$ cat src/rtl/ap_ctrl_txn_profiler.sv
// Transaction profiler for an ap_ctrl_chain kernel: measures latency, start-to-start
// interval and output-stall cycles per transaction and queues one record per completion.
module ap_ctrl_txn_profiler #(
  parameter int CNT_W = 32,
  parameter int ID_W  = 8,
  parameter int DEPTH = 4
) (
  input  logic             clock,
  input  logic             reset,
  input  logic             ap_start,
  input  logic             ap_ready,
  input  logic             ap_done,
  input  logic             ap_continue,
  input  logic             finish,
  output logic             rec_valid,
  input  logic             rec_ready,
  output logic [ID_W-1:0]  rec_id,
  output logic [CNT_W-1:0] rec_latency,
  output logic [CNT_W-1:0] rec_interval,
  output logic [CNT_W-1:0] rec_stall,
  output logic             overflow,
  output logic             busy,
  output logic             flushed
);

  localparam int AW = $clog2(DEPTH);

  typedef enum logic [1:0] {IDLE = 2'd0, RUN = 2'd1, HOLD = 2'd2} state_t;

  typedef struct packed {
    logic [ID_W-1:0]  id;
    logic [CNT_W-1:0] lat;
    logic [CNT_W-1:0] intv;
    logic [CNT_W-1:0] stall;
  } rec_t;

  function automatic logic [CNT_W-1:0] sat_inc(input logic [CNT_W-1:0] v);
    sat_inc = (&v) ? v : v + CNT_W'(1);
  endfunction

  state_t           state_q, state_d;
  logic [CNT_W-1:0] latency_q, latency_d;
  logic [CNT_W-1:0] stall_q, stall_d;
  logic [CNT_W-1:0] interval_q, interval_d;
  logic [CNT_W-1:0] intv_cap_q, intv_cap_d;
  logic [ID_W-1:0]  id_q, id_d;
  logic             started_q, started_d;
  logic             finish_seen_q, finish_seen_d;
  logic             overflow_q, overflow_d;
  logic             ready_seen_q, ready_seen_d;
  logic [AW:0]      wr_ptr_q, wr_ptr_d;
  logic [AW:0]      rd_ptr_q, rd_ptr_d;
  rec_t             mem_q [DEPTH];
  rec_t             mem_d [DEPTH];

  logic             start_ok_s;
  logic             complete_s;
  logic             start_now_s;
  logic             empty_s;
  logic             full_s;
  logic             pop_s;
  rec_t             rec_new_s;
  rec_t             head_s;
  logic             ready_unused_s;

  assign start_ok_s = ap_start & ~finish_seen_q;
  assign empty_s    = (wr_ptr_q == rd_ptr_q);
  assign full_s     = (wr_ptr_q[AW] != rd_ptr_q[AW]) &&
                      (wr_ptr_q[AW-1:0] == rd_ptr_q[AW-1:0]);
  assign pop_s      = ~empty_s & rec_ready;
  assign head_s     = mem_q[rd_ptr_q[AW-1:0]];
  // The per-transaction ap_ready flag is held for debug probing only.
  assign ready_unused_s = ready_seen_q;

  // Next-state logic for the FSM, measurement counters and record FIFO.
  always_comb begin
    state_d       = state_q;
    latency_d     = latency_q;
    stall_d       = stall_q;
    interval_d    = started_q ? sat_inc(interval_q) : interval_q;
    intv_cap_d    = intv_cap_q;
    id_d          = id_q;
    started_d     = started_q;
    finish_seen_d = finish_seen_q | finish;
    overflow_d    = overflow_q;
    ready_seen_d  = ready_seen_q;
    wr_ptr_d      = wr_ptr_q;
    rd_ptr_d      = rd_ptr_q;
    mem_d         = mem_q;
    complete_s    = 1'b0;
    rec_new_s     = '{id: id_q, lat: sat_inc(latency_q), intv: intv_cap_q, stall: stall_q};

    case (state_q)
      IDLE: begin
        state_d = IDLE;
      end
      RUN: begin
        latency_d = sat_inc(latency_q);
        if (ap_done && ap_continue) begin
          complete_s = 1'b1;
        end else if (ap_done) begin
          state_d = HOLD;
          stall_d = CNT_W'(1);
        end else begin
          state_d = RUN;
        end
      end
      HOLD: begin
        latency_d = sat_inc(latency_q);
        if (ap_continue) begin
          complete_s = 1'b1;
        end else begin
          stall_d = sat_inc(stall_q);
        end
      end
      default: begin
        state_d = IDLE;
      end
    endcase

    if (complete_s) begin
      state_d = IDLE;
      id_d    = id_q + ID_W'(1);
    end else begin
      id_d    = id_q;
    end

    if (state_q != IDLE) begin
      ready_seen_d = ready_seen_q | ap_ready;
    end else begin
      ready_seen_d = ready_seen_q;
    end

    // A completion cycle that also carries ap_start opens the next transaction.
    start_now_s = start_ok_s & ((state_q == IDLE) | complete_s);
    if (start_now_s) begin
      state_d      = RUN;
      latency_d    = CNT_W'(1);
      stall_d      = {CNT_W{1'b0}};
      intv_cap_d   = started_q ? sat_inc(interval_q) : {CNT_W{1'b0}};
      interval_d   = CNT_W'(1);
      started_d    = 1'b1;
      ready_seen_d = ap_ready;
    end else begin
      started_d    = started_q;
    end

    if (pop_s) begin
      rd_ptr_d = rd_ptr_q + (AW+1)'(1);
    end else begin
      rd_ptr_d = rd_ptr_q;
    end

    // A full FIFO still accepts a push when the head leaves in the same cycle.
    if (complete_s && (!full_s || pop_s)) begin
      mem_d[wr_ptr_q[AW-1:0]] = rec_new_s;
      wr_ptr_d                = wr_ptr_q + (AW+1)'(1);
    end else if (complete_s) begin
      overflow_d = 1'b1;
    end else begin
      wr_ptr_d = wr_ptr_q;
    end
  end

  // State registers with asynchronous reset.
  always_ff @(posedge clock or posedge reset) begin
    if (reset) begin
      state_q       <= IDLE;
      latency_q     <= {CNT_W{1'b0}};
      stall_q       <= {CNT_W{1'b0}};
      interval_q    <= {CNT_W{1'b0}};
      intv_cap_q    <= {CNT_W{1'b0}};
      id_q          <= {ID_W{1'b0}};
      started_q     <= 1'b0;
      finish_seen_q <= 1'b0;
      overflow_q    <= 1'b0;
      ready_seen_q  <= 1'b0;
      wr_ptr_q      <= {(AW+1){1'b0}};
      rd_ptr_q      <= {(AW+1){1'b0}};
      for (int i = 0; i < DEPTH; i++) begin
        mem_q[i] <= '0;
      end
    end else begin
      state_q       <= state_d;
      latency_q     <= latency_d;
      stall_q       <= stall_d;
      interval_q    <= interval_d;
      intv_cap_q    <= intv_cap_d;
      id_q          <= id_d;
      started_q     <= started_d;
      finish_seen_q <= finish_seen_d;
      overflow_q    <= overflow_d;
      ready_seen_q  <= ready_seen_d;
      wr_ptr_q      <= wr_ptr_d;
      rd_ptr_q      <= rd_ptr_d;
      for (int i = 0; i < DEPTH; i++) begin
        mem_q[i] <= mem_d[i];
      end
    end
  end

  // Record fields read as zero whenever the FIFO is empty.
  assign rec_valid    = ~empty_s;
  assign rec_id       = empty_s ? {ID_W{1'b0}}  : head_s.id;
  assign rec_latency  = empty_s ? {CNT_W{1'b0}} : head_s.lat;
  assign rec_interval = empty_s ? {CNT_W{1'b0}} : head_s.intv;
  assign rec_stall    = empty_s ? {CNT_W{1'b0}} : head_s.stall;
  assign overflow     = overflow_q;
  assign busy         = (state_q != IDLE);
  assign flushed      = finish_seen_q & (state_q == IDLE) & empty_s;

endmodule

$ cat config.mk
export PLATFORM = asap7
export DESIGN_NAME = ap_ctrl_txn_profiler
export DESIGN_NICKNAME = d
export VERILOG_FILES = /design/src/rtl/ap_ctrl_txn_profiler.sv
export SDC_FILE = /design/constraint.sdc
export NUM_CORES = 1
export LEC_CHECK = 0
export BUFFER_PORTS_ARGS = -buffer_cell BUFx2_ASAP7_75t_R
export CORE_ASPECT_RATIO = 0.8
export CORE_UTILIZATION = 63
export CORNER = WC
export CTS_CLUSTER_SIZE = 10
export DETAILED_ROUTE_END_ITERATION = 12
export PLACE_DENSITY = 0.83
export SYNTH_ARGS = -nofsm -noshare
export SYNTH_HDL_FRONTEND = slang
export SYNTH_SLANG_ARGS = --single-unit
$ cat constraint.sdc
# times in ps, capacitances in fF
create_clock -name clock -period 3920 [get_ports clock]
set_clock_uncertainty 15 [all_clocks]
set_input_delay 784 -clock clock [delete_from_list [all_inputs] [get_ports clock]]
set_output_delay 784 -clock clock [all_outputs]
set_load 1 [all_outputs]
$ cat asap7_excerpts/config.mk
# Some lines of asap7/config.mk
# The design's config.mk overrides what is set with ?=.
export DONT_USE_CELLS          = *x1p*_ASAP7* *xp*_ASAP7*
export DONT_USE_CELLS          += SDF* ICG*
export IO_PLACER_H             ?= M4
export IO_PLACER_V             ?= M5
export PLACE_DENSITY ?= 0.60
export MIN_ROUTING_LAYER       ?= M2
export MIN_CLK_ROUTING_LAYER   ?= M4
export MAX_ROUTING_LAYER       ?= M7
$ cat asap7_excerpts/tech.lef
# Some lines of asap7/lef/asap7_tech_1x_201209.lef
LAYER M2
  TYPE ROUTING ;
  DIRECTION HORIZONTAL ;
  WIDTH 0.018 ;
  PITCH 0.045 0.036 ;
END M2
LAYER M3
  TYPE ROUTING ;
  DIRECTION VERTICAL ;
  PITCH 0.036 ;
  WIDTH 0.018 ;
END M3
LAYER M4
  TYPE ROUTING ;
  DIRECTION HORIZONTAL ;
  PITCH 0.048 ;
  WIDTH 0.024 ;
END M4
LAYER M5
  TYPE ROUTING ;
  DIRECTION VERTICAL ;
  PITCH 0.048 ;
  WIDTH 0.024 ;
END M5
LAYER M6
  TYPE ROUTING ;
  DIRECTION HORIZONTAL ;
  PITCH 0.064 ;
  WIDTH 0.032 ;
END M6
LAYER M7
  TYPE ROUTING ;
  DIRECTION VERTICAL ;
  PITCH 0.064 ;
  WIDTH 0.032 ;
  TYPE ROUTING ;
  DIRECTION VERTICAL ;
END M7
# Some lines of asap7/lef/asap7sc7p5t_28_R_1x_220121a.lef
SITE asap7sc7p5t
  CLASS CORE ;
  SIZE 0.054 BY 0.270 ;
END asap7sc7p5t
$ cat asap7_excerpts/setRC.tcl
# Some lines of asap7/setRC.tcl
# kohm/um and fF/um, for estimates until the routed wires are extracted.
set_layer_rc -layer M2 -resistance 4.62311E-02 -capacitance 1.84542E-01
set_layer_rc -layer M3 -resistance 3.63251E-02 -capacitance 1.53955E-01
set_layer_rc -layer M4 -resistance 2.03083E-02 -capacitance 1.89434E-01
set_layer_rc -layer M5 -resistance 1.93005E-02 -capacitance 1.71593E-01
set_layer_rc -layer M6 -resistance 1.18619E-02 -capacitance 1.76146E-01
set_layer_rc -layer M7 -resistance 1.25311E-02 -capacitance 1.47030E-01
set_wire_rc -signal -resistance 3.23151E-02 -capacitance 1.73323E-01
set_wire_rc -clock -resistance 5.13971E-02 -capacitance 1.44549E-01
$ cat asap7_excerpts/cells.lib
/* Parts of the Liberty data used for synthesis and timing (excerpt, values as in the source). It
   holds, for a selection of cell families, the type with the most instances after synthesis of the
   first run. It also covers part of the worst setup path after layout of the first run. Delay
   tables are given for some arcs of that path, cut to the rows and columns near its slews and
   loads. Of an arc's conditions, only those that set its delay on the path are kept. All files have
   the units and conditions of the first. Other cells, attributes and tables are omitted. */
/* asap7/lib/NLDM/asap7sc7p5t_INVBUF_RVT_SS_nldm_220122.lib.gz */
library (asap7sc7p5t_INVBUF_RVT_SS_nldm_211120) {
  delay_model : table_lookup;
  capacitive_load_unit (1,ff);
  leakage_power_unit : "1pW";
  time_unit : "1ps";
  voltage_unit : "1V";
  nom_temperature : 100;
  nom_voltage : 0.63;
  operating_conditions (PVT_0P63V_100C) {
    process : 1;
    temperature : 100;
    voltage : 0.63;
  }
  lu_table_template (delay_template_7x7_x1) {
    variable_1 : input_net_transition;
    variable_2 : total_output_net_capacitance;
  }
  cell (BUFx3_ASAP7_75t_R) {
    area : 0.08748;
    pin (Y) {
      direction : output;
      function : "A";
      max_capacitance : 92.16;
      timing () {
        related_pin : "A";
        timing_sense : positive_unate;
        timing_type : combinational;
        cell_fall (delay_template_7x7_x1) {
          index_1 ("40, 80, 160");
          index_2 ("23.04, 46.08, 92.16");
          values ( \
            "74.8951, 112.239, 186.67", \
            "86.3942, 123.388, 197.774", \
            "101.724, 138.992, 212.794" \
          );
        }
      }
    }
    pin (A) {
      direction : input;
      capacitance : 0.587707;
      rise_capacitance : 0.587656;
      fall_capacitance : 0.587707;
    }
  }
}
/* asap7/lib/NLDM/asap7sc7p5t_OA_RVT_SS_nldm_211120.lib.gz */
library (asap7sc7p5t_OA_RVT_SS_nldm_211120) {
  lu_table_template (delay_template_7x7_x1) {
    variable_1 : input_net_transition;
    variable_2 : total_output_net_capacitance;
  }
  cell (OA21x2_ASAP7_75t_R) {
    area : 0.10206;
    leakage_power () {
      value : 2495.68;
    }
    pin (Y) {
      direction : output;
      function : "(A1 * B) + (A2 * B)";
      max_capacitance : 92.16;
      timing () {
        related_pin : "B";
        timing_sense : positive_unate;
        timing_type : combinational;
        when : "(A1 * !A2)";
        cell_rise (delay_template_7x7_x1) {
          index_1 ("160, 320");
          index_2 ("1.44, 2.88");
          values ( \
            "60.4605, 66.692", \
            "77.876, 84.6309" \
          );
        }
      }
    }
    pin (A1) {
      direction : input;
      capacitance : 0.513005;
      rise_capacitance : 0.508331;
      fall_capacitance : 0.513005;
    }
    pin (A2) {
      direction : input;
      capacitance : 0.542924;
      rise_capacitance : 0.542924;
      fall_capacitance : 0.542145;
    }
    pin (B) {
      direction : input;
      capacitance : 0.531608;
      rise_capacitance : 0.531608;
      fall_capacitance : 0.525547;
    }
  }
}
/* asap7/lib/NLDM/asap7sc7p5t_SEQ_RVT_SS_nldm_220123.lib */
library (asap7sc7p5t_SEQ_RVT_SS_nldm_220123) {
  lu_table_template (delay_template_7x7) {
    variable_1 : input_net_transition;
    variable_2 : total_output_net_capacitance;
  }
  cell (DFFASRHQNx1_ASAP7_75t_R) {
    area : 0.37908;
    leakage_power () {
      value : 4004.39;
    }
    pin (QN) {
      direction : output;
      function : "IQN";
      max_capacitance : 46.08;
      timing () {
        related_pin : "CLK";
        timing_sense : non_unate;
        timing_type : rising_edge;
        cell_fall (delay_template_7x7) {
          index_1 ("10, 20, 40");
          index_2 ("0.72, 1.44");
          values ( \
            "82.1774, 91.5516", \
            "85.879, 95.2297", \
            "92.7843, 102.134" \
          );
        }
      }
    }
    pin (CLK) {
      direction : input;
      capacitance : 0.433982;
      rise_capacitance : 0.433982;
      fall_capacitance : 0.433396;
    }
    pin (D) {
      direction : input;
      capacitance : 0.527811;
      rise_capacitance : 0.527811;
      fall_capacitance : 0.521693;
    }
    pin (RESETN) {
      direction : input;
      capacitance : 0.704025;
      rise_capacitance : 0.704025;
      fall_capacitance : 0.701066;
    }
    pin (SETN) {
      direction : input;
      capacitance : 1.02641;
      rise_capacitance : 1.02641;
      fall_capacitance : 1.0259;
    }
    ff (IQN,IQNN) {
      clear : "!SETN";
      clocked_on : "CLK";
      next_state : "!D";
      preset : "!RESETN";
    }
  }
}
/* asap7/lib/NLDM/asap7sc7p5t_SIMPLE_RVT_SS_nldm_211120.lib.gz */
library (asap7sc7p5t_SIMPLE_RVT_SS_nldm_211120) {
  lu_table_template (delay_template_7x7_x1) {
    variable_1 : input_net_transition;
    variable_2 : total_output_net_capacitance;
  }
  cell (NAND2x1_ASAP7_75t_R) {
    area : 0.08748;
    leakage_power () {
      value : 1019.9;
    }
    pin (Y) {
      direction : output;
      function : "(!A) + (!B)";
      max_capacitance : 46.08;
    }
    pin (A) {
      direction : input;
      capacitance : 0.924899;
      rise_capacitance : 0.924899;
      fall_capacitance : 0.89242;
    }
    pin (B) {
      direction : input;
      capacitance : 0.924444;
      rise_capacitance : 0.924352;
      fall_capacitance : 0.924444;
    }
  }
  cell (XOR2x2_ASAP7_75t_R) {
    area : 0.16038;
    pin (Y) {
      direction : output;
      function : "(A * !B) + (!A * B)";
      max_capacitance : 92.16;
      timing () {
        related_pin : "A";
        timing_sense : negative_unate;
        timing_type : combinational;
        when : "B";
        cell_rise (delay_template_7x7_x1) {
          index_1 ("80, 160");
          index_2 ("1.44, 2.88");
          values ( \
            "67.591, 73.5733", \
            "80.065, 86.0556" \
          );
        }
      }
    }
    pin (A) {
      direction : input;
      capacitance : 0.847255;
      rise_capacitance : 0.783507;
      fall_capacitance : 0.847255;
    }
    pin (B) {
      direction : input;
      capacitance : 0.901156;
      rise_capacitance : 0.901156;
      fall_capacitance : 0.893152;
    }
  }
}
* Use of the excerpt's cells after synthesis of the first run *
cells by type
  cell type                      count  area (um^2)
  DFFASRHQNx1                    563    213.422
  NAND2x1                        485    42.428
  OA21x2                         402    41.028
  XOR2x2                         24     3.849
  BUFx3                          7      0.612
  types not in the excerpt (29)  1575   139.749
  all cells                      3056   441.089

* Worst setup path after layout of the first run, arc by arc *
Loads are pin plus wire capacitance. Wire resistance can move a delay away from a plain table lookup.

start of the path
  kind = reg-to-output
  clock arrival at the launching flip-flop = 135.0 ps

arcs
  cell type    timing arc  edges         wire delay to the input (ps)  input slew (ps)  fanout  load (fF)  cell delay (ps)
  DFFASRHQNx1  CLK to QN   rise to fall  0.0                           15.3             2       1.38       92.7
  BUFx3        A to Y      fall to fall  0.1                           43.5             49      37.83      91.9
  XOR2x2       A to Y      fall to rise  3.8                           148.9            2       2.04       80.7
  NOR2x1       B to Y      rise to fall  0.3                           28.4             2       1.47       22.1
  NAND2x1      A to Y      fall to rise  0.1                           24.2             16      14.47      108.7
  BUFx2        A to Y      rise to rise  1.0                           225.9            34      30.70      160.2
  OA21x2       B to Y      rise to rise  15.4                          243.8            1       1.73       70.8
  BUFx2        A to Y      rise to rise  0.4                           26.8             1       2.04       34.3

at the end point
  arrival time = 818.0 ps
  required time = 3121.0 ps
  setup slack = 2303.0 ps

==> results of run 1 <==
[metrics by stage]
stage                     std cells  area (um2)  worst slack (ps)  hold WS (ps)  utilization (%)
after floorplan                3618       465.7             351.3         63.10                -
after global placement         3692       462.3              2362         67.42            66.62
after detailed placement       3692       462.3              2355         68.76            66.62
after CTS                      3764       483.5              2298         68.72            69.68
after global routing           3764       483.5              2271         70.51            69.68
final                          3764       483.5              2303         69.23            69.68
[final cells by class]
| type | count | area [um2] | share of cell area, % |
|---|---|---|---|
| clock buffer | 69 | 20.82 | 4.306 |
| clock inverter | 3 | 0.4082 | 0.08443 |
| inverter | 268 | 11.81 | 2.443 |
| multi-input combinational | 1922 | 193.6 | 40.03 |
| sequential | 563 | 213.4 | 44.14 |
| tap | 218 | 6.357 | 1.315 |
| tie | 563 | 24.63 | 5.093 |
| timing repair buffer | 158 | 12.50 | 2.584 |
[metal layers]
metal	share of wire, %	vias to the layer above	wire [um]	track usage [%]
M4	15	207	1376	2.781
M5	1.9	0	173	1.987
M7	0	-	0	0
M1	-	10555	-	-
M3	51	2564	4628	27.60
M2	32	16912	2968	33.20
M6	0	0	0	0
[cell usage after synthesis (2+ instances only)]
master                   number
BUFx3_ASAP7_75t_R             7
AND3x1_ASAP7_75t_R           19
NOR3x1_ASAP7_75t_R            4
OR3x1_ASAP7_75t_R            59
AO22x1_ASAP7_75t_R           17
AO32x1_ASAP7_75t_R            3
OR2x2_ASAP7_75t_R            45
OAI21x1_ASAP7_75t_R          74
BUFx6f_ASAP7_75t_R            3
AO21x1_ASAP7_75t_R          162
OA31x2_ASAP7_75t_R            2
OR5x1_ASAP7_75t_R            14
OR4x1_ASAP7_75t_R            36
NOR2x1_ASAP7_75t_R           38
NAND2x1_ASAP7_75t_R         485
INVx1_ASAP7_75t_R           268
AO221x1_ASAP7_75t_R           5
DFFASRHQNx1_ASAP7_75t_R     563
NAND3x1_ASAP7_75t_R           3
OAI22x1_ASAP7_75t_R           9
AO31x2_ASAP7_75t_R            2
OA21x2_ASAP7_75t_R          402
XNOR2x2_ASAP7_75t_R          18
AND4x1_ASAP7_75t_R            2
XOR2x2_ASAP7_75t_R           24
BUFx2_ASAP7_75t_R           292
OA211x2_ASAP7_75t_R         254
AOI21x1_ASAP7_75t_R         105
AND2x2_ASAP7_75t_R          135
OR3x2_ASAP7_75t_R             2
[sequential cells by signal (all words and copies together) (netlist names)]
| signal | cells |
|---|---|
| id_q | 8 |
| mem_q | 416 |
| finish_seen_q | 1 |
| intv_cap_q | 32 |
| wr_ptr_q | 3 |
| state_q | 2 |
| overflow | 1 |
| interval_q | 32 |
| started_q | 1 |
| rd_ptr_q | 3 |
| latency_q | 32 |
| stall_q | 32 |
[worst reg2reg max path: cells and delay by family, from the launching register on]
kind	cells	stage delay [ps]
xor gates and xnor gates	1	85
and+or+nand+nor	3	294
AOI/OAI and AO/OA	2	111
buffers and inverters	3	386
DFF	1	93
[power by group through the flow]
stage	registers, mW	logic, mW	clock network, mW
6_report	0.138	0.178	0.140
5_1_grt	0.138	0.186	0.145
4_1_cts	0.137	0.179	0.140
3_5_place_dp	0.139	0.178	0
3_3_place_gp	0.138	0.176	0
2_1_floorplan	0.136	0.144	0
[cell families (layout without fill, tap and decap cells)]
kind of cell           Yosys count  count (layout)  synth area share, %
AND/OR/NAND/NOR                843             843                17.07
AO/OA/AOI/OAI                 1037            1037                25.29
XOR/XNOR                        42              42                1.527
buffers and inverters          570             498                7.722
other                            1             563             0.009916
flip-flops                     563             563                48.39
[final timing paths]
check | startpoint | to | slack (ps)
worst min register to register | overflow$_DFFE_PP0P_ | overflow$_DFFE_PP0P_ | 69
worst max register to register | rd_ptr_q[0]$_DFFE_PP0P_ | mem_q[85]$_DFFE_PP0P_ | 2896
max in group asynchronous | reset | mem_q[168]$_DFFE_PP0P_ | 2662
min in group asynchronous | reset | mem_q[19]$_DFFE_PP0P_ | 674
worst min-delay path | overflow$_DFFE_PP0P_ | overflow$_DFFE_PP0P_ | 69
worst max-delay path | rd_ptr_q[0]$_DFFE_PP0P_ | rec_interval[18] | 2303
==> results by group, run 1 <==
Status
  – Status: finished, violations left
  – Violations in the final reports: slew limit

Clock network
  – Post-CTS setup buffer count: 0
  – CTS tree: done
  – Level count of the clock H-tree: 3
  – Number of buffers on the longest clock path: 3
  – Total of cells resized after clock tree synthesis: 0
  – Master cell of the clock root buffer: BUFx8_ASAP7_75t_R
  – Post-CTS clock slew at the launch and capture registers of the worst setup and hold paths: 15 ps
  – Number of buffers created by CTS: 66
  – Clock sink total: 563
  – Post-CTS Hold Fix Bufs: 0
  – Clock Latency Late Sink: 136 ps

Worst setup path
  – Required time of the worst setup path: 3121 ps
  – Setup crit start kind: register
  – Max Fanout on Critical Path: 49
  – CP arrival: 818 ps
  – Most prevalent standard cell on the critical path: BUFx2_ASAP7_75t_R
  – Worst-case reg-to-reg path depth: 9
  – Ordered cell list for the critical path: BUFx3, XOR2x2, NOR2x1, NAND2x1, BUFx2, OA21x2, BUFx2
  – CP top delay family: buffers and inverters
  – Crit. End Element: output port
  – Max stage delay on crit path: 160 ps
  – Number of gates on the worst path with buffers counted: 7
  – Critical path start-end classification: register to output port
  – Worst path buffer plus inverter count: 3
  – Slowest cell on the critical path: BUFx2_ASAP7_75t_R

Synth
  – Largest cells by area after synthesis: DFFASRHQNx1_ASAP7_75t_R 48%, NAND2x1_ASAP7_75t_R 9.6%, OA21x2_ASAP7_75t_R 9.3%
  – Post-synthesis instance area: 441.1 um2
  – Synthesized area per cell: 0.1443 um2
  – Count of distinct cell types in the synthesized netlist: 34
  – Gate count of the mapped netlist: 3056
  – Portion of synthesized cell area occupied by the leading cell type: 48.39%
  – Synth warn: 1
  – Leading register cell type out of synthesis: DFFASRHQNx1_ASAP7_75t_R
  – Async set-reset flop share out of synthesis: 100.0%
  – Synthesis-stage register bit count: 563
  – Dominant cell type by area after synthesis: DFFASRHQNx1_ASAP7_75t_R
  – Portion of the post-synthesis area used by sequential elements: 48.39%

Timing
  – Crit path time final: 1617 ps
  – Final setup vio count: 0
  – Maximum clock frequency: 0.6184 GHz
  – RSZ-0062 raised after global routing: false
  – Crit share post-route: 41.25%
  – Relative max-transition margin: -0.5236%
  – Number of max-slew violations in the final report: 12
  – Sum of negative setup slack: 0 ps
  – Final hold violations: 0
  – Worst Max-Slew Pin Slew: 321.7 ps

Floorplanning
  – Die footprint: 810.6 um2
  – Die width: 31.58 um
  – Core Footprint: 693.8 um2
  – Core Rows: 87
  – Vertical extent of the die: 25.67 um
  – Initial core utilization: 63.57%
  – # IOs: 116

Job
  – Max Cap Violations: 0

Power
  – Internal Dissipation: 0.2990 mW
  – Total power: 0.4556 mW
  – NetSw: 0.1515 mW
  – Switching part of the total: 33.26%
  – Static leakage: 5050 nW
  – Clock share of power: 30.8%
  – Peak supply drop: 0.5197 mV
  – Combinational cell fraction of total power: 39.0%
  – Power per standard cell area: 942.3 nW/um2
  – Reg power frac: 30.2%

Global route
  – Global router's overall resource usage: 13.34%
  – Via count of the first global-routing pass: 27.09k
  – Pin count of the biggest net entering global routing: 95
  – Remaining global-route overflow: 0
  – Global-route wire length before repair: 14300 um

Placed design
  – Detailed placement HPWL: 5541 um
  – Number of buffers inserted by port buffering: 114
  – Weighted congestion reported at the end of routability-driven placement: 0.5861

Finish
  – Antenna Cells: 0
  – Layout net count: 3550
  – Share of final-layout standard cells stronger than drive strength 1: 31.47%
  – Layout Area Growth over Synthesis: 9.616%
  – Number of inserted filler cells in the final layout: 3296
  – Most frequent cells in the layout: 563 x DFFASRHQNx1_ASAP7_75t_R, 563 x TIEHIx1_ASAP7_75t_R, 485 x NAND2x1_ASAP7_75t_R

Drt
  – Drt via density: 8.033
  – Detailed Route Iter0 Violations: 890
  – Total vias in the final route: 30.24k
  – 1st-pass router iterations: 4
  – Remaining DRCs: 0
  – Wire per inst: 2.430 um
  – Final wirelength: 9146 um
  – Antenna Violating Nets Remaining: 0

Hold path
  – Worst min path class: register to register
  – Depth of the worst hold-timing path: 1
Note: power is estimated with default switching activity, not from simulation.
==> run 2, diff against run 1 <==
--- a/config.mk
+++ b/config.mk
@@ -5,6 +5,7 @@
 export SDC_FILE = /design/constraint.sdc
 export NUM_CORES = 1
 export LEC_CHECK = 0
+export ABC_AREA = 1
 export BUFFER_PORTS_ARGS = -buffer_cell BUFx2_ASAP7_75t_R
 export CORE_ASPECT_RATIO = 0.8
 export CORE_UTILIZATION = 63
==> constraint.sdc (replaced) <==
# times in ps, capacitances in fF
create_clock -name clock -period 1580 [get_ports clock]
set_clock_uncertainty 15 [all_clocks]
set_input_delay 316 -clock clock [delete_from_list [all_inputs] [get_ports clock]]
set_output_delay 316 -clock clock [all_outputs]
set_load 1 [all_outputs]
==> run 2 against run 1 <==
The flow still finishes with violations (slew limit). Synthesized area is 1.6% higher. Clock-buffer cell count is 2 lower. Synthesized cell count is 0.88% higher. Register-to-register slack worse by 2300 ps. Design area is 2.7% higher.
==> results by group, run 2 <==
Worst setup path
  – CP arrival: 854 ps
  – Flop2flop setup slack: 633 ps
  – Beginning of the worst register-to-register path: rd_ptr_q[0]$_DFFE_PP0P_
  – Worst flop-to-flop path endpoint: mem_q[269]$_DFFE_PP0P_
  – Worst-case reg-to-reg path depth: 8
  – Critical path start-end classification: register to output port
  – Required time of the worst setup path: 1249 ps
  – Setup crit start kind: register
  – Crit. End Element: output port
  – Max Fanout on Critical Path: 28

Drt
  – Final wirelength: 9523 um
  – Total vias in the final route: 31.16k
  – Remaining DRCs: 0
  – Detailed Route Iter0 Violations: 734
  – Wire per inst: 2.451 um
  – Drt via density: 8.019
  – Antenna Violating Nets Remaining: 0
  – 1st-pass router iterations: 4

Global route
  – Pin count of the biggest net entering global routing: 109
  – Via count of the first global-routing pass: 28.52k
  – Global-route wire length before repair: 15060 um
  – Remaining global-route overflow: 0
  – Global router's overall resource usage: 13.88%

Synth
  – Count of distinct cell types in the synthesized netlist: 32
  – Dominant cell type by area after synthesis: DFFASRHQNx1_ASAP7_75t_R
  – Synthesis-stage register bit count: 563
  – Post-synthesis instance area: 448.3 um2
  – Xor-xnor portion of the synthesized cell area: 1.503%
  – Area share of and/or/nand/nor cells after synthesis: 16.43%
  – Portion of the post-synthesis area used by sequential elements: 47.61%
  – Portion of synthesized cell area occupied by the leading cell type: 47.61%
  – Async set-reset flop share out of synthesis: 100.0%
  – Leading register cell type out of synthesis: DFFASRHQNx1_ASAP7_75t_R
  – Most common cell in the netlist: AO21x1_ASAP7_75t_R
  – Adder and majority cell fraction of the synthesized area: 0%
  – Gate count of the mapped netlist: 3083
  – Combinational family with the most area after synthesis: compound AO/OA/AOI/OAI gates
  – Complex-gate fraction of the synthesized area: 28.60%
  – Synth warn: 1
  – Synthesized area per cell: 0.1454 um2
  – Top cell types by occurrence after synthesis: 577 x AO21x1_ASAP7_75t_R, 563 x DFFASRHQNx1_ASAP7_75t_R, 342 x NAND2x1_ASAP7_75t_R
  – Largest cells by area after synthesis: DFFASRHQNx1_ASAP7_75t_R 48%, AO21x1_ASAP7_75t_R 11%, NAND2x1_ASAP7_75t_R 6.7%

Floorplanning
  – Die width: 31.82 um
  – Die footprint: 822.9 um2
  – Vertical extent of the die: 25.86 um
  – Core Footprint: 707.0 um2
  – Core Rows: 88
  – # IOs: 116
  – Initial core utilization: 63.41%

Power
  – Peak supply drop: 1.413 mV
  – Power per standard cell area: 2470 nW/um2
  – Reg power frac: 29.4%
  – Switching part of the total: 36.18%
  – Internal Dissipation: 0.7777 mW
  – NetSw: 0.4437 mW
  – Clock share of power: 27.9%
  – Total power: 1.226 mW
  – Static leakage: 4864 nW
  – Combinational cell fraction of total power: 42.8%

Timing
  – Final setup vio count: 0
  – Sum of negative setup slack: 0 ps
  – Crit path time final: 1185 ps
  – Maximum clock frequency: 0.8441 GHz
  – Number of max-slew violations in the final report: 8
  – Relative max-transition margin: -1.453%
  – Crit share post-route: 74.98%
  – Worst Max-Slew Pin Slew: 324.7 ps
  – RSZ-0062 raised after global routing: false
  – Final hold violations: 0

Clock network
  – Level count of the clock H-tree: 3
  – Post-CTS Hold Fix Bufs: 0
  – Clock Latency Late Sink: 137 ps
  – Post-CTS setup buffer count: 0
  – Master cell of the clock root buffer: BUFx8_ASAP7_75t_R
  – Clock sink total: 563
  – Post-CTS clock slew at the launch and capture registers of the worst setup and hold paths: 16 ps
  – Number of buffers on the longest clock path: 3
  – Number of buffers created by CTS: 66
  – CTS tree: done
  – Total of cells resized after clock tree synthesis: 0

Finish
  – Largest register FFs: 416
  – Number of inserted filler cells in the final layout: 3375
  – Area of the multi-input gates: 208.6 um2
  – Leading cell type in the layout, fill and taps excluded: AO21x1_ASAP7_75t_R
  – Largest register by flop count: mem_q
  – Flip-flop and latch area: 213.4 um2
  – Share of final-layout standard cells stronger than drive strength 1: 16.26%
  – Core occupancy in the finished layout: 70.22%
  – Antenna Cells: 0
  – Layout net count: 3670
  – Most frequent cells in the layout: 577 x AO21x1_ASAP7_75t_R, 563 x DFFASRHQNx1_ASAP7_75t_R, 563 x TIEHIx1_ASAP7_75t_R
  – Layout Area Growth over Synthesis: 10.73%

Hold path
  – Worst min path class: register to register
  – Startpoint of the lowest-slack hold path: mem_q[395]$_DFFE_PP0P_
  – WHS Endpoint: mem_q[395]$_DFFE_PP0P_
  – Depth of the worst hold-timing path: 1

Status
  – Violations in the final reports: slew limit
  – Status: finished, violations left

Placed design
  – Number of buffers inserted by port buffering: 114
  – Weighted congestion reported at the end of routability-driven placement: 0.5868
  – Detailed placement HPWL: 5962 um

Job
  – Max Cap Violations: 0
[run 2: cell count changes in the layout (fill, tap and decap cells not counted), sizes merged, moves of 51 or more]
cell / before / now
NOR2: 38 / 312
AO21: 162 / 577
NAND2: 485 / 348
OAI21: 74 / 225
OA211: 254 / 2
INV: 271 / 220
AND2: 135 / 74
OA21: 402 / 219
AOI22: 1 / 90
[run 2: kinds of logic (layout without fill, tap and decap cells)]
logic type / after synthesis / count (layout)
DFF: 563 / 563
and+or+nand+nor: 810 / 810
xor gates and xnor gates: 42 / 42
buffers and inverters: 427 / 447
other: 1 / 563
AOI/OAI and AO/OA: 1240 / 1240
[run 2: through the flow]
stage,area (um2),hold slack (ps),instances,worst slack (ps)
floorplan,472.9,62.66,3645,342.2
global placement,475.7,66.20,3815,543.5
detailed placement,475.7,67.09,3815,540.2
CTS,496.4,68.67,3886,396.0
global route,496.4,70.57,3886,365.2
finish,496.4,68.51,3886,395.3
[run 2: how the worst max path moves through the flow]
stage                                 start                 endpoint  slack [ps]  cells after the start
floorplan                             reset  finish_seen_q$_DFF_PP0_         342                      1
global placement    rd_ptr_q[0]$_DFFE_PP0P_                  flushed         543                      6
detailed placement              ap_continue   stall_q[5]$_DFFE_PP0P_         540                     10
CTS                 rd_ptr_q[1]$_DFFE_PP0P_                  flushed         396                      6
global route        rd_ptr_q[0]$_DFFE_PP0P_                  flushed         365                      6
finish              rd_ptr_q[0]$_DFFE_PP0P_                  flushed         395                      6
[run 2: routing by layer]
metal | wire [um] | vias to the layer above | track usage [%]
M5 | 181 | 0 | 1.957
M1 | - | 10875 | -
M3 | 4796 | 2729 | 28.48
M2 | 3119 | 17339 | 34.81
M6 | 0 | 0 | 0
M7 | 0 | - | 0
M4 | 1426 | 218 | 3.101
[run 2: critical path, cell delays in order, from the launching register on]
cell	delay [ps]
DFFASRHQNx1_ASAP7_75t_R	151
XOR2x2_ASAP7_75t_R	75
NOR2x2_ASAP7_75t_R	105
BUFx3_ASAP7_75t_R	126
BUFx3_ASAP7_75t_R	123
AND4x1_ASAP7_75t_R	79
BUFx2_ASAP7_75t_R	31
[run 2: power groups by stage]
| stage | Sequential, mW | Combinational, mW | Clock, mW |
|---|---|---|---|
| final | 0.360 | 0.524 | 0.342 |
| after global routing | 0.362 | 0.549 | 0.355 |
| after CTS | 0.360 | 0.523 | 0.342 |
| after detailed placement | 0.364 | 0.521 | 0 |
| after global placement | 0.363 | 0.517 | 0 |
| after floorplan | 0.362 | 0.402 | 0 |
[run 2: layout make-up]
| cell class | count | area share, % |
|---|---|---|
| Clock inverter | 4 | 0.1116 |
| Timing Repair Buffer | 160 | 2.570 |
| Tie cell | 563 | 4.961 |
| Clock buffer | 67 | 4.065 |
| Multi-Input combinational cell | 2092 | 42.03 |
| Sequential cell | 563 | 42.99 |
| Tap cell | 221 | 1.298 |
| Inverter | 216 | 1.971 |
==> run 3, diff against run 2 <==
==> constraint.sdc (replaced) <==
# times in ps, capacitances in fF
create_clock -name clock -period 1090 [get_ports clock]
set_clock_uncertainty 15 [all_clocks]
set_input_delay 218 -clock clock [delete_from_list [all_inputs] [get_ports clock]]
set_output_delay 218 -clock clock [all_outputs]
set_load 1 [all_outputs]
==> run 3 against run 2 <==
The run now ends clean. Setup slack got worse by 250 ps. Combinational power rose by 44%. Cell count grew 0.28%. Global-route usage is 0.12 points lower. Clock-buffer cell count unchanged. Sequential share of layout area decreased by 0.19 points. Via count decreased by 0.44%. Sequential power rose by 44%.
==> results by group, run 3 (synthesis results as in run 2) <==
Clock network
  – Master cell of the clock root buffer: BUFx8_ASAP7_75t_R
  – Level count of the clock H-tree: 3
  – Total of cells resized after clock tree synthesis: 0
  – Number of buffers created by CTS: 66
  – Post-CTS setup buffer count: 0
  – CTS tree: done
  – Post-CTS Hold Fix Bufs: 0
  – Number of buffers on the longest clock path: 3
  – Post-CTS clock slew at the launch and capture registers of the worst setup and hold paths: 16 ps
  – Clock sink total: 563
  – Clock Latency Late Sink: 140 ps

Hold path
  – WHS Endpoint: mem_q[395]$_DFFE_PP0P_
  – Worst min path class: register to register
  – Depth of the worst hold-timing path: 1
  – Startpoint of the lowest-slack hold path: mem_q[395]$_DFFE_PP0P_

Drt
  – Remaining DRCs: 0
  – Drt via density: 7.961
  – Wire per inst: 2.429 um
  – Final wirelength: 9466 um
  – Antenna Violating Nets Remaining: 0
  – Detailed Route Iter0 Violations: 823
  – 1st-pass router iterations: 6
  – Total vias in the final route: 31.03k

Power
  – Static leakage: 4901 nW
  – Reg power frac: 29.2%
  – Internal Dissipation: 1.127 mW
  – Switching part of the total: 36.31%
  – NetSw: 0.6454 mW
  – Power per standard cell area: 3564 nW/um2
  – Total power: 1.777 mW
  – Peak supply drop: 2.535 mV
  – Clock share of power: 28.5%
  – Combinational cell fraction of total power: 42.3%

Finish
  – Most frequent cells in the layout: 577 x AO21x1_ASAP7_75t_R, 563 x DFFASRHQNx1_ASAP7_75t_R, 563 x TIEHIx1_ASAP7_75t_R
  – Post-layout instance count excluding filler cells: 3897
  – Antenna Cells: 0
  – Number of inserted filler cells in the final layout: 3389
  – Core occupancy in the finished layout: 70.54%
  – Largest register by flop count: mem_q
  – Leading cell type in the layout, fill and taps excluded: AO21x1_ASAP7_75t_R
  – Layout net count: 3679
  – Layout Area Growth over Synthesis: 11.23%
  – Share of final-layout standard cells stronger than drive strength 1: 16.51%
  – Post-Layout Inst Area: 498.7 um2
  – Largest register FFs: 416

Worst setup path
  – Crit. End Element: output port
  – Required time of the worst setup path: 857 ps
  – Beginning of the worst register-to-register path: wr_ptr_q[2]$_DFFE_PP0P_
  – Worst-case reg-to-reg path depth: 11
  – Setup crit start kind: register
  – Slowest cell on the critical path: BUFx5_ASAP7_75t_R
  – Worst flop-to-flop path endpoint: mem_q[414]$_DFFE_PP0P_
  – Ordered cell list for the critical path: BUFx5, BUFx5, AO21x1, AO21x1, AOI22x1, BUFx2
  – Flop2flop setup slack: 251 ps
  – Max stage delay on crit path: 136 ps
  – CP arrival: 712 ps
  – Max Fanout on Critical Path: 82
  – Critical path start-end classification: register to output port

Floorplanning
  – Initial core utilization: 63.41%
  – Die footprint: 822.9 um2
  – Die width: 31.82 um
  – Core Rows: 88
  – Vertical extent of the die: 25.86 um
  – # IOs: 116
  – Core Footprint: 707.0 um2

Timing
  – Crit path time final: 945.4 ps
  – Sum of negative setup slack: 0 ps
  – Relative max-transition margin: 7.972%
  – Final hold violations: 0
  – RSZ-0062 raised after global routing: false
  – Final setup vio count: 0
  – Crit share post-route: 86.74%
  – Worst Max-Slew Pin Slew: 294.5 ps
  – Number of max-slew violations in the final report: 0
  – Maximum clock frequency: 1.058 GHz

Placed design
  – Weighted congestion reported at the end of routability-driven placement: 0.5991
  – Number of buffers inserted by port buffering: 114
  – Placed inst area: 476.7 um2
  – Detailed placement HPWL: 6047 um
  – Count of placed standard cells including taps: 3824

Global route
  – Via count of the first global-routing pass: 28.43k
  – Global-route wire length before repair: 14960 um
  – Global router's overall resource usage: 13.76%
  – Remaining global-route overflow: 0
  – Pin count of the biggest net entering global routing: 92

Job
  – Max Cap Violations: 0

Status
  – Status: completed
run 3: cell count changes in the layout (fill, tap and decap cells not counted):
cell | before | now
CKINVDCx11_ASAP7_75t_R | 0 | 4
INVx13_ASAP7_75t_R | 0 | 1
BUFx2_ASAP7_75t_R | 133 | 132
INVx11_ASAP7_75t_R | 1 | 0
BUFx5_ASAP7_75t_R | 14 | 15
BUFx3_ASAP7_75t_R | 8 | 14
BUFx6f_ASAP7_75t_R | 5 | 8
INVx8_ASAP7_75t_R | 3 | 1
run 3: critical path, delay by kind of cell (launching register included):
kind | cells | cell delay, ps
flops | 1 | 110
buf+inv | 3 | 297
compound gates | 3 | 113
run 3: layer usage:
metal  wire length, um  global-route usage, %  up-vias
M1                   -                      -    10895
M2                3061                  34.05    17260
M3                4766                  28.10     2647
M4                1421                  3.461      219
M5                 214                  2.224        2
M6                   0                      0        2
M7                   1                      0        -
run 3: through the flow:
stage	hold WS, ps	worst slack [ps]
6_report	68.35	144.6
4_1_cts	68.08	147.6
2_1_floorplan	62.66	181.6
5_1_grt	69.83	124.3
3_3_place_gp	66.00	208.7
3_5_place_dp	68.13	197.8
run 3: how the worst max path moves through the flow:
stage                            startpoint                      end  slack, ps  cells past startpoint
global route        rd_ptr_q[0]$_DFFE_PP0P_         rec_interval[20]        124                      6
detailed placement              ap_continue   mem_q[381]$_DFFE_PP0P_        198                     11
CTS                 rd_ptr_q[1]$_DFFE_PP0P_                rec_id[0]        148                      6
global placement                ap_continue   mem_q[381]$_DFFE_PP0P_        209                     11
finish              rd_ptr_q[0]$_DFFE_PP0P_                rec_id[0]        145                      6
floorplan                             reset  finish_seen_q$_DFF_PP0_        182                      1
run 3: layout make-up:
class | count | area, um2 | share of cell area, %
Clock buffer | 67 | 20.18 | 4.047
Tie cell | 563 | 24.63 | 4.938
Inverter | 216 | 9.812 | 1.968
Clock inverter | 6 | 1.779 | 0.3567
Tap cell | 221 | 6.444 | 1.292
Multi-Input combinational cell | 2092 | 208.6 | 41.84
Timing Repair Buffer | 169 | 13.76 | 2.760
Sequential cell | 563 | 213.4 | 42.80
run 3: power by group through the flow:
stage	logic [mW]	registers, mW	clock network [mW]
2_1_floorplan	0.581	0.523	0
3_3_place_gp	0.744	0.523	0
3_5_place_dp	0.751	0.525	0
4_1_cts	0.754	0.519	0.507
5_1_grt	0.788	0.522	0.524
6_report	0.752	0.519	0.506
